[src/rtl/alu_req_arbiter_if.sv]
// Signal bundle between requesters, response consumer and the shared ALU.
// slave = arbiter side, master = environment (requesters, consumer, ALU).
interface alu_req_arbiter_if #(
    parameter int NREQ = 2,
    parameter int W    = 32
);
    localparam int ID_W = $clog2(NREQ);

    logic [NREQ-1:0]   req_valid;
    logic [NREQ-1:0]   req_ready;
    logic [NREQ*W-1:0] req_rda;
    logic [NREQ*W-1:0] req_rdx;
    logic [NREQ*4-1:0] req_op;
    logic              rsp_valid;
    logic              rsp_ready;
    logic [ID_W-1:0]   rsp_id;
    logic [W-1:0]      rsp_result;
    logic              rsp_err;
    logic [W-1:0]      alu_rda;
    logic [W-1:0]      alu_rdx;
    logic [3:0]        alu_decode;
    logic [W-1:0]      alu_result;

    modport slave (
        input  req_valid, req_rda, req_rdx, req_op, rsp_ready, alu_result,
        output req_ready, rsp_valid, rsp_id, rsp_result, rsp_err,
               alu_rda, alu_rdx, alu_decode
    );

    modport master (
        output req_valid, req_rda, req_rdx, req_op, rsp_ready, alu_result,
        input  req_ready, rsp_valid, rsp_id, rsp_result, rsp_err,
               alu_rda, alu_rdx, alu_decode
    );
endinterface

[src/rtl/alu_req_arbiter.sv]
// Round-robin arbiter sharing one combinational ALU among NREQ requesters, one op in flight.
// Optional ALU_DIV0_CHECK_EN: trap DIV by zero locally (all-ones result, rsp_err=1).
module alu_req_arbiter #(
    parameter int NREQ   = 2,
    parameter int W      = 32,
    parameter int MD_LAT = 4
) (
    input  logic             clk,
    input  logic             rst,
    alu_req_arbiter_if.slave bus
);
    localparam int ID_W  = $clog2(NREQ);
    localparam int CNT_W = $clog2(MD_LAT + 1);
    localparam logic [3:0] OP_MUL = 4'b0101;
    localparam logic [3:0] OP_DIV = 4'b0110;

    typedef enum logic [1:0] {IDLE, EXEC, RESP} state_e;

    state_e           state_q, state_d;
    logic [ID_W-1:0]  rr_ptr_q, rr_ptr_d;
    logic [ID_W-1:0]  id_q, id_d;
    logic [CNT_W-1:0] cnt_q, cnt_d;
    logic [W-1:0]     rda_q, rda_d;
    logic [W-1:0]     rdx_q, rdx_d;
    logic [W-1:0]     res_q, res_d;
    logic [3:0]       op_q, op_d;
    logic             bad_q, bad_d;
    logic             d0_q, d0_d;
    logic             err_q, err_d;

    logic [ID_W-1:0]  grant;
    logic [ID_W:0]    idx;
    logic             any_vld;
    logic [W-1:0]     sel_rda, sel_rdx;
    logic [3:0]       sel_op;
    logic             div0_sel;

    function automatic logic is_legal(input logic [3:0] op);
        case (op)
            4'b0001, 4'b0010, 4'b0101, 4'b0110, 4'b0111,
            4'b1000, 4'b1001, 4'b1010, 4'b1011, 4'b1100: return 1'b1;
            default:                                    return 1'b0;
        endcase
    endfunction

    // Walk downward so the candidate closest to rr_ptr wins.
    always_comb begin
        grant   = rr_ptr_q;
        any_vld = 1'b0;
        idx     = '0;
        for (int k = NREQ - 1; k >= 0; k--) begin
            idx = {1'b0, rr_ptr_q} + (ID_W+1)'(k);
            if (idx >= (ID_W+1)'(NREQ)) idx = idx - (ID_W+1)'(NREQ);
            if (bus.req_valid[idx[ID_W-1:0]]) begin
                grant   = idx[ID_W-1:0];
                any_vld = 1'b1;
            end
        end
    end

    assign sel_rda = bus.req_rda[int'(grant)*W +: W];
    assign sel_rdx = bus.req_rdx[int'(grant)*W +: W];
    assign sel_op  = bus.req_op[int'(grant)*4 +: 4];

`ifdef ALU_DIV0_CHECK_EN
    assign div0_sel = (sel_op == OP_DIV) && (sel_rdx == '0);
`else
    assign div0_sel = 1'b0;
`endif

    always_comb begin
        bus.req_ready = '0;
        if (state_q == IDLE && any_vld) bus.req_ready[grant] = 1'b1;
    end

    always_comb begin
        state_d  = state_q;
        rr_ptr_d = rr_ptr_q;
        id_d     = id_q;
        cnt_d    = cnt_q;
        rda_d    = rda_q;
        rdx_d    = rdx_q;
        op_d     = op_q;
        bad_d    = bad_q;
        d0_d     = d0_q;
        res_d    = res_q;
        err_d    = err_q;
        case (state_q)
            IDLE: begin
                if (any_vld) begin
                    state_d = EXEC;
                    id_d    = grant;
                    rda_d   = sel_rda;
                    rdx_d   = sel_rdx;
                    op_d    = sel_op;
                    bad_d   = !is_legal(sel_op);
                    d0_d    = div0_sel;
                    cnt_d   = ((sel_op == OP_MUL || sel_op == OP_DIV) && !div0_sel)
                              ? CNT_W'(MD_LAT - 1) : '0;
                end
            end
            EXEC: begin
                if (cnt_q == '0) begin
                    state_d = RESP;
                    if (bad_q) begin
                        res_d = '0;
                        err_d = 1'b1;
                    end else if (d0_q) begin
                        res_d = '1;
                        err_d = 1'b1;
                    end else begin
                        res_d = bus.alu_result;
                        err_d = 1'b0;
                    end
                end else begin
                    cnt_d = cnt_q - CNT_W'(1);
                end
            end
            RESP: begin
                if (bus.rsp_ready) begin
                    state_d  = IDLE;
                    rr_ptr_d = (id_q == ID_W'(NREQ - 1)) ? '0 : id_q + ID_W'(1);
                end
            end
            default: state_d = IDLE;
        endcase
    end

    always_ff @(posedge clk) begin
        if (rst) begin
            state_q  <= IDLE;
            rr_ptr_q <= '0;
            id_q     <= '0;
            cnt_q    <= '0;
            rda_q    <= '0;
            rdx_q    <= '0;
            op_q     <= '0;
            bad_q    <= 1'b0;
            d0_q     <= 1'b0;
            res_q    <= '0;
            err_q    <= 1'b0;
        end else begin
            state_q  <= state_d;
            rr_ptr_q <= rr_ptr_d;
            id_q     <= id_d;
            cnt_q    <= cnt_d;
            rda_q    <= rda_d;
            rdx_q    <= rdx_d;
            op_q     <= op_d;
            bad_q    <= bad_d;
            d0_q     <= d0_d;
            res_q    <= res_d;
            err_q    <= err_d;
        end
    end

    // Operands hold their last value outside EXEC; only the decode is forced idle.
    assign bus.alu_rda    = rda_q;
    assign bus.alu_rdx    = rdx_q;
    assign bus.alu_decode = (state_q == EXEC && !bad_q && !d0_q) ? op_q : 4'b0000;
    assign bus.rsp_valid  = (state_q == RESP);
    assign bus.rsp_id     = id_q;
    assign bus.rsp_result = res_q;
    assign bus.rsp_err    = err_q;
endmodule

[src/flat_wrapper.sv]
// flat-port wrapper written by rule: the top's interface ports become plain ports
module alu_req_arbiter_flat 
#(
    parameter int NREQ   = 2,
    parameter int W      = 32,
    parameter int MD_LAT = 4
)
  (clk, rst, bus_req_valid, bus_req_rda, bus_req_rdx, bus_req_op, bus_rsp_ready, bus_alu_result, bus_req_ready, bus_rsp_valid, bus_rsp_id, bus_rsp_result, bus_rsp_err, bus_alu_rda, bus_alu_rdx, bus_alu_decode);
  alu_req_arbiter_if #(.NREQ(NREQ), .W(W)) bus_i ();
  input  logic clk;
  input  logic rst;
  input wire logic [$bits(bus_i.req_valid)-1:0] bus_req_valid;
  input wire logic [$bits(bus_i.req_rda)-1:0] bus_req_rda;
  input wire logic [$bits(bus_i.req_rdx)-1:0] bus_req_rdx;
  input wire logic [$bits(bus_i.req_op)-1:0] bus_req_op;
  input wire logic [$bits(bus_i.rsp_ready)-1:0] bus_rsp_ready;
  input wire logic [$bits(bus_i.alu_result)-1:0] bus_alu_result;
  output wire logic [$bits(bus_i.req_ready)-1:0] bus_req_ready;
  output wire logic [$bits(bus_i.rsp_valid)-1:0] bus_rsp_valid;
  output wire logic [$bits(bus_i.rsp_id)-1:0] bus_rsp_id;
  output wire logic [$bits(bus_i.rsp_result)-1:0] bus_rsp_result;
  output wire logic [$bits(bus_i.rsp_err)-1:0] bus_rsp_err;
  output wire logic [$bits(bus_i.alu_rda)-1:0] bus_alu_rda;
  output wire logic [$bits(bus_i.alu_rdx)-1:0] bus_alu_rdx;
  output wire logic [$bits(bus_i.alu_decode)-1:0] bus_alu_decode;
  assign bus_i.req_valid = bus_req_valid;
  assign bus_i.req_rda = bus_req_rda;
  assign bus_i.req_rdx = bus_req_rdx;
  assign bus_i.req_op = bus_req_op;
  assign bus_i.rsp_ready = bus_rsp_ready;
  assign bus_i.alu_result = bus_alu_result;
  assign bus_req_ready = bus_i.req_ready;
  assign bus_rsp_valid = bus_i.rsp_valid;
  assign bus_rsp_id = bus_i.rsp_id;
  assign bus_rsp_result = bus_i.rsp_result;
  assign bus_rsp_err = bus_i.rsp_err;
  assign bus_alu_rda = bus_i.alu_rda;
  assign bus_alu_rdx = bus_i.alu_rdx;
  assign bus_alu_decode = bus_i.alu_decode;
  alu_req_arbiter #(.NREQ(NREQ), .W(W), .MD_LAT(MD_LAT)) u_core (.clk(clk), .rst(rst), .bus(bus_i));
endmodule
[config.mk]
export PLATFORM = asap7
export DESIGN_NAME = alu_req_arbiter_flat
export DESIGN_NICKNAME = d
export VERILOG_FILES = /design/src/rtl/alu_req_arbiter_if.sv /design/src/rtl/alu_req_arbiter.sv /design/src/flat_wrapper.sv
export SDC_FILE = /design/constraint.sdc
export NUM_CORES = 1
export LEC_CHECK = 0
export ABC_AREA = 1
export BUFFER_PORTS_ARGS = -buffer_cell BUFx2_ASAP7_75t_R
export CAP_MARGIN = 20
export CELL_PAD_IN_SITES_DETAIL_PLACEMENT = 1
export CELL_PAD_IN_SITES_GLOBAL_PLACEMENT = 1
export CORE_MARGIN = 1
export CORE_UTILIZATION = 37
export CORNER = WC
export DETAILED_ROUTE_END_ITERATION = 10
export MAX_ROUTING_LAYER = M5
export PLACE_DENSITY = 0.91
export SETUP_SLACK_MARGIN = 40.0
export SLEW_MARGIN = 20
export SYNTH_ARGS = -nofsm -noshare
export SYNTH_HDL_FRONTEND = slang
export SYNTH_SLANG_ARGS = --single-unit
[constraint.sdc]
# times in ps, capacitances in fF
create_clock -name clk -period 420 [get_ports clk]
set_input_delay 84 -clock clk [delete_from_list [all_inputs] [get_ports clk]]
set_output_delay 84 -clock clk [all_outputs]
set_load 0.5 [all_outputs]
==> impl_metrics.env, run 1 <==
export IMPL_final_common_cell="BUFx2"
export IMPL_die_y_um=16.72
export IMPL_hp_class="primary input to flip-flop"
export IMPL_cts_root_buf="BUFx4"
export IMPL_final_util_pct=51.69
export IMPL_dpl_cell_count=992
export IMPL_drv_slew=0
export IMPL_layout_common_cells="BUFx2 (286), INVx1 (144), DFFHQNx1 (109)"
export IMPL_yosys_warnings=1
export IMPL_fp_dieW_um=16.72
export IMPL_nFillCells=1527
export IMPL_required_ps=336
export IMPL_clockBufferDepth=2
export IMPL_layout_nets=1110
export IMPL_timing_fmax_mhz=2351
export IMPL_m3_length_mm=1.180
export IMPL_crit_top_cell="BUFx3"
export IMPL_dieArea_sq_um=279.7
export IMPL_ant_nets=0
export IMPL_syn2layout_area_growth_pct=37.99
export IMPL_cts_clk_slew_worst_paths_ps=55
export IMPL_synthCells=644
export IMPL_crit_type="flip-flop to output port"
export IMPL_clock_skew_ps=9.825
export IMPL_wl_mm=2.490
export IMPL_synth_comb_area_leader="compound AO/OA/AOI/OAI gates"
export IMPL_yosys_area_share_xor_xnor_pct=0.2181
export IMPL_worstSetupStartpoint="u_core.state_q[1]$_SDFFE_PP0P_"
export IMPL_clkLatencyLatePin_ps=102
export IMPL_worstPathArrival_ps=341
export IMPL_rrSetupSlack_ps=13
export IMPL_num_rows=54
export IMPL_rsz0062_at_grt="yes"
export IMPL_yosysUniqueCellTypes=26
export IMPL_drive_above_1_share_pct=50.96
export IMPL_cts_tree="built"
export IMPL_hold_viol_final=0
export IMPL_overflow=0
export IMPL_whs_endpoint="u_core.state_q[0]$_SDFFE_PP0P_"
export IMPL_synthSimpleGateAreaFrac_pct=16.94
export IMPL_crit_fanout=7
export IMPL_max_slew_margin_pct=59.93
export IMPL_routedWlPerCell_um=2.371
export IMPL_hpwlAfterDp_mm=1.736
export IMPL_worstHoldStart="rst"
export IMPL_cellPowerDensity_mw_per_mm2=6937
export IMPL_initial_core_util_pct=37.46
export IMPL_grt_max_degree=64
export IMPL_syn_area_sq_um=80.22
export IMPL_drt_pass1_iterations=3
export IMPL_end_kind="output port"
export IMPL_violations="negative setup slack"
export IMPL_syn_nets=817
export IMPL_drt_iter0_drc=155
export IMPL_yosysSeqAreaShare_pct=39.62
export IMPL_finalCriticalPeriod_ps=425.4
export IMPL_routed_via_count=7145
export IMPL_startpoint_type="flip-flop"
export IMPL_core_area_sq_um=214.2
export IMPL_cts_made_buffers=9
export IMPL_h_tree_depth=3
export IMPL_status="finished with violations"
export IMPL_synth_compound_area_share_pct=28.06
export IMPL_avgSynthCellArea_sq_um=0.1246
export IMPL_ys_ff_latch=109
export IMPL_fin_ws_ps=-5.413
export IMPL_port_buffer_count=277
export IMPL_regToRegStartpoint="u_core.state_q[1]$_SDFFE_PP0P_"
export IMPL_synth_fa_ha_area_share_pct=0.1636
export IMPL_grt_pass1_wl_mm=3.663
export IMPL_r2r_end="u_core.bus.rsp_result[28]$_SDFFE_PP0P_"
export IMPL_grt_usage_pct=13.34
export IMPL_finalSetupViolCount=6
export IMPL_via_per_inst=6.805
export IMPL_top_level_ports=278
export IMPL_stdcell_count=1050
export IMPL_diodes=0
export IMPL_reg2reg_depth=10
export IMPL_max_cap_viol_count=0
export IMPL_gp_congestion=0.5942
export IMPL_grt_pass1_vias=6988
export IMPL_cp_slowest_stage_delay_ps=96
export IMPL_clock_sinks=109
export IMPL_peakVddDrop_uv=2475
export IMPL_cp_slowest_cell="DFFHQNx1"
export IMPL_m4_length_um=309
export IMPL_period_share_pct=101.3
export IMPL_timing_hold_worst_path_depth=2
export IMPL_detail_route_drc_violations=0
export IMPL_drt_m2_wl_um=854
export IMPL_leakage_nw=1572
export IMPL_cp_cell_sequence="BUFx3 > INVx3 > NOR2x2 > AND3x1 > BUFx3"
export IMPL_tightest_slew_ps=128.2
==> flip-flops by register name (all words and copies together), names as in the netlist, 2 cells and up <==
| register | count |
|---|---|
| u_core.state_q | 2 |
| u_core.cnt_q | 3 |
| u_core.bus.rsp_result | 32 |
| u_core.bus.alu_rda | 32 |
| u_core.op_q | 4 |
| u_core.bus.alu_rdx | 32 |
==> worst max path at each step <==
| stage | endpoint | slack (ps) | depth (start not counted) |
|---|---|---|---|
| floorplan | u_core.bus.rsp_err$_SDFFE_PP0P_ | 63 | 7 |
| global placement | u_core.bus.alu_rda[6]$_SDFFE_PP0P_ | 8 | 7 |
| detailed placement | u_core.bus.alu_rda[10]$_SDFFE_PP0P_ | 5 | 7 |
| CTS | bus_alu_decode[2] | -9 | 5 |
| global route | bus_alu_decode[2] | -24 | 5 |
| finish | bus_alu_decode[0] | -5 | 5 |
==> cell type report <==
type                            instances  area [sq um]  share of cell area [%]
Timing Repair Buffer                  338         30.01                   27.11
Inverter                              151         6.823                   6.164
Tap cell                              108         3.149                   2.845
Clock buffer                           11         1.560                   1.409
Multi-Input combinational cell        328         36.58                   33.05
Sequential cell                       109         31.78                   28.71
Clock inverter                          5        0.7873                  0.7113
==> per-stage QoR <==
step	setup TNS [ps]	hold slack [ps]	instance area, sq um	power (mW)	setup slack (ps)
after global routing	-135.7	11.55	110.7	0.7917	-23.51
after detailed placement	0	93.03	100.4	0.5750	4.988
final	-23.73	18.44	110.7	0.7678	-5.413
after floorplan	0	79.35	80.22	0.5120	63.06
after global placement	0	91.89	100.4	0.5712	8.307
after CTS	-37.51	14.90	107.0	0.7550	-9.095
==> kinds of logic after synthesis <==
logic type               after synthesis
AO/OA/AOI/OAI                        196
XOR/XNOR                               1
adder cells (fa/ha/maj)                1
buffers and inverters                207
flip-flops                           109
AND/OR/NAND/NOR                      130
==> worst max-delay path: cells and delay by family, from the launching register on <==
family                 cells  cell delay, ps
flip-flops                 1              96
AND/OR/NAND/NOR            2              68
buffers and inverters      3              75
==> Yosys cell counts <==
| library cell | n | area share, % |
|---|---|---|
| AND2x2 | 3 | 0.33 |
| AND2x4 | 32 | 5.8 |
| AND3x1 | 72 | 7.9 |
| AO21x1 | 6 | 0.65 |
| AO32x1 | 64 | 9.3 |
| AOI21x1 | 12 | 1.7 |
| BUFx12f | 5 | 1.6 |
| BUFx2 | 42 | 3.8 |
| BUFx3 | 5 | 0.55 |
| BUFx5 | 2 | 0.29 |
| BUFx6f | 2 | 0.36 |
| DFFHQNx1 | 109 | 40 |
| INVx1 | 147 | 8.0 |
| INVx2 | 3 | 0.22 |
| INVx4 | 1 | 0.11 |
| MAJx2 | 1 | 0.16 |
| NAND2x1 | 8 | 0.87 |
| NAND2x2 | 5 | 0.91 |
| NOR2x1 | 8 | 0.87 |
| NOR2x2 | 1 | 0.18 |
| OA211x2 | 3 | 0.44 |
| OA21x2 | 72 | 9.2 |
| OAI21x1 | 9 | 1.3 |
| OAI22x1 | 30 | 5.5 |
| OR2x2 | 1 | 0.11 |
| XOR2x1 | 1 | 0.22 |
==> report_power, final <==
group | switching, mW | internal [mW]
Combinational | 0.138 | 0.165
Clock | 0.0911 | 0.0646
Sequential | 0.0149 | 0.292
Total | 0.244 | 0.522
==> metal layers <==
metal	share of wire, %	GRT usage (%)	up-vias
M7	0	-	-
M6	0	-	0
M5	5.8	3.833	0
M4	12	5.612	158
M3	47	20.06	511
M2	34	20.83	3734
M1	-	-	2742
==> what timing repair did <==
action,CTS,global route
hold buffers,0,0
gates resized for setup,60,40
pin swaps,17,112
endpoints found under the setup margin,106,111
setup buffers,22,9
gates cloned,4,7
(Power assumes the default switching activity.)
==> run 2, diff against run 1 <==
CORE_UTILIZATION = 35   (was 37)
PLACE_DENSITY = 0.87   (was 0.91)
==> run 2 against run 1 <==
Net effect: the flow still finishes with violations (negative setup slack); clock power is 15% lower; largest cell class unchanged; routed wire length is 3.8% lower; critical path type unchanged; via count is 1.7% lower.
==> impl_metrics.env, run 2 (synthesis gave the netlist of run 1 again) <==
export IMPL_status="finished with violations"
export IMPL_violations="negative setup slack"
export IMPL_grt_pass1_vias=6929
export IMPL_clkLatencyLatePin_ps=100
export IMPL_wl_mm=2.395
export IMPL_max_slew_margin_pct=62.14
export IMPL_hp_class="primary input to flip-flop"
export IMPL_drt_pass1_iterations=4
export IMPL_layout_nets=1100
export IMPL_required_ps=336
export IMPL_num_rows=55
export IMPL_nFillCells=1561
export IMPL_cp_slowest_cell="DFFHQNx1"
export IMPL_grt_max_degree=57
export IMPL_fin_ws_ps=-1.317
export IMPL_period_share_pct=100.3
export IMPL_stdcell_area_sq_um=107.6
export IMPL_place_ws_ps=6.527
export IMPL_layout_common_cells="BUFx2 (284), INVx1 (144), DFFHQNx1 (109)"
export IMPL_cts_hold_buf=0
export IMPL_grt_usage_pct=12.52
export IMPL_rsz0062_at_grt="yes"
export IMPL_hpwlAfterDp_mm=1.721
export IMPL_crit_type="flip-flop to output port"
export IMPL_cts_tree="built"
export IMPL_core_area_sq_um=223.7
export IMPL_final_common_cell="BUFx2"
export IMPL_cellPowerDensity_mw_per_mm2=6818
export IMPL_clock_sinks=109
export IMPL_via_per_inst=6.737
export IMPL_syn2layout_area_growth_pct=34.17
export IMPL_cts_clk_slew_worst_paths_ps=53
export IMPL_die_y_um=17.14
export IMPL_h_tree_depth=3
export IMPL_dieArea_sq_um=293.7
export IMPL_tightest_slew_ps=121.2
export IMPL_diodes=0
export IMPL_leakage_nw=1471
export IMPL_finalSetupViolCount=2
export IMPL_drv_slew=0
export IMPL_gp_congestion=0.6048
export IMPL_max_cap_viol_count=0
export IMPL_startpoint_type="flip-flop"
export IMPL_finalCriticalPeriod_ps=421.3
export IMPL_routed_via_count=7020
export IMPL_crit_top_cell="AND2x4"
export IMPL_holdWs_ps=19.13
export IMPL_port_buffer_count=277
export IMPL_grt_pass1_wl_mm=3.650
export IMPL_hold_viol_final=0
export IMPL_clock_skew_ps=8.763
export IMPL_drt_iter0_drc=112
export IMPL_initial_core_util_pct=35.86
export IMPL_end_kind="output port"
export IMPL_power_uw=733.8
export IMPL_cts_root_buf="BUFx4"
export IMPL_overflow=0
export IMPL_ant_nets=0
export IMPL_cp_cell_sequence="AND2x4 > NAND2x2 > INVx6 > AND2x4 > BUFx6f"
export IMPL_setup_tns_ps=-2.229
export IMPL_routedWlPerCell_um=2.298
export IMPL_worstPathArrival_ps=337
export IMPL_cts_made_buffers=9
export IMPL_dpl_cell_area_sq_um=100.9
export IMPL_fp_dieW_um=17.14
export IMPL_cp_slowest_stage_delay_ps=95
export IMPL_crit_fanout=4
export IMPL_top_level_ports=278
export IMPL_peakVddDrop_uv=2046
export IMPL_detail_route_drc_violations=0
export IMPL_timing_fmax_mhz=2374
export IMPL_drive_above_1_share_pct=50.54
export IMPL_clockBufferDepth=2
run 2: critical path, delay by kind of cell, from the launching register on:
kind          cells  cell delay, ps
buf+inv           2              40
flops             1              95
simple gates      3             100
run 2: cell type report:
type	instances	area [sq um]	area share (%)
Tap cell	110	3.208	2.980
Sequential cell	109	31.78	29.53
Inverter	151	6.853	6.367
Timing Repair Buffer	326	26.68	24.79
Multi-Input combinational cell	328	36.70	34.10
Timing Repair inverter	2	0.1604	0.1490
Clock buffer	9	0.9185	0.8534
Clock inverter	7	1.327	1.233
run 2: timing repair:
| action | CTS | global route |
|---|---|---|
| gates resized for setup | 41 | 26 |
| pin swaps | 10 | 4 |
| endpoints found under the setup margin | 76 | 110 |
| setup buffers | 12 | 8 |
| gates cloned | 4 | 4 |
run 2: worst paths after layout:
check,start,endpoint,slack (ps),depth (start not counted)
hold reg to reg,u_core.op_q[0]$_SDFFE_PP0P_,u_core.op_q[0]$_SDFFE_PP0P_,100,2
setup reg to reg,u_core.state_q[1]$_SDFFE_PP0P_,u_core.cnt_q[2]$_SDFFE_PP0P_,1,10
hold / removal,rst,u_core.state_q[0]$_SDFFE_PP0P_,19,2
setup / recovery,u_core.state_q[1]$_SDFFE_PP0P_,bus_req_ready[0],-1,5
run 2: where the power goes:
part,leakage (nW),total (mW),internal (mW),switching (mW)
Clock,28.4,0.133,0.0407,0.0925
Combinational,1150,0.294,0.156,0.136
Sequential,295,0.307,0.292,0.0146
Total,1470,0.734,0.489,0.243
run 2: stage by stage:
step                      util [%]  std cells
final                        48.11       1042
after global routing         48.11       1042
after CTS                    47.38       1030
after detailed placement     45.12        998
after global placement       45.12        998
after floorplan                  -        644
run 2: routing by layer:
metal	wire (um)	global-route usage, %	vias up
M7	0	-	-
M6	0	-	0
M5	160	4.558	0
M4	265	4.840	148
M3	1082	17.96	489
M2	886	20.17	3661
M1	-	-	2722
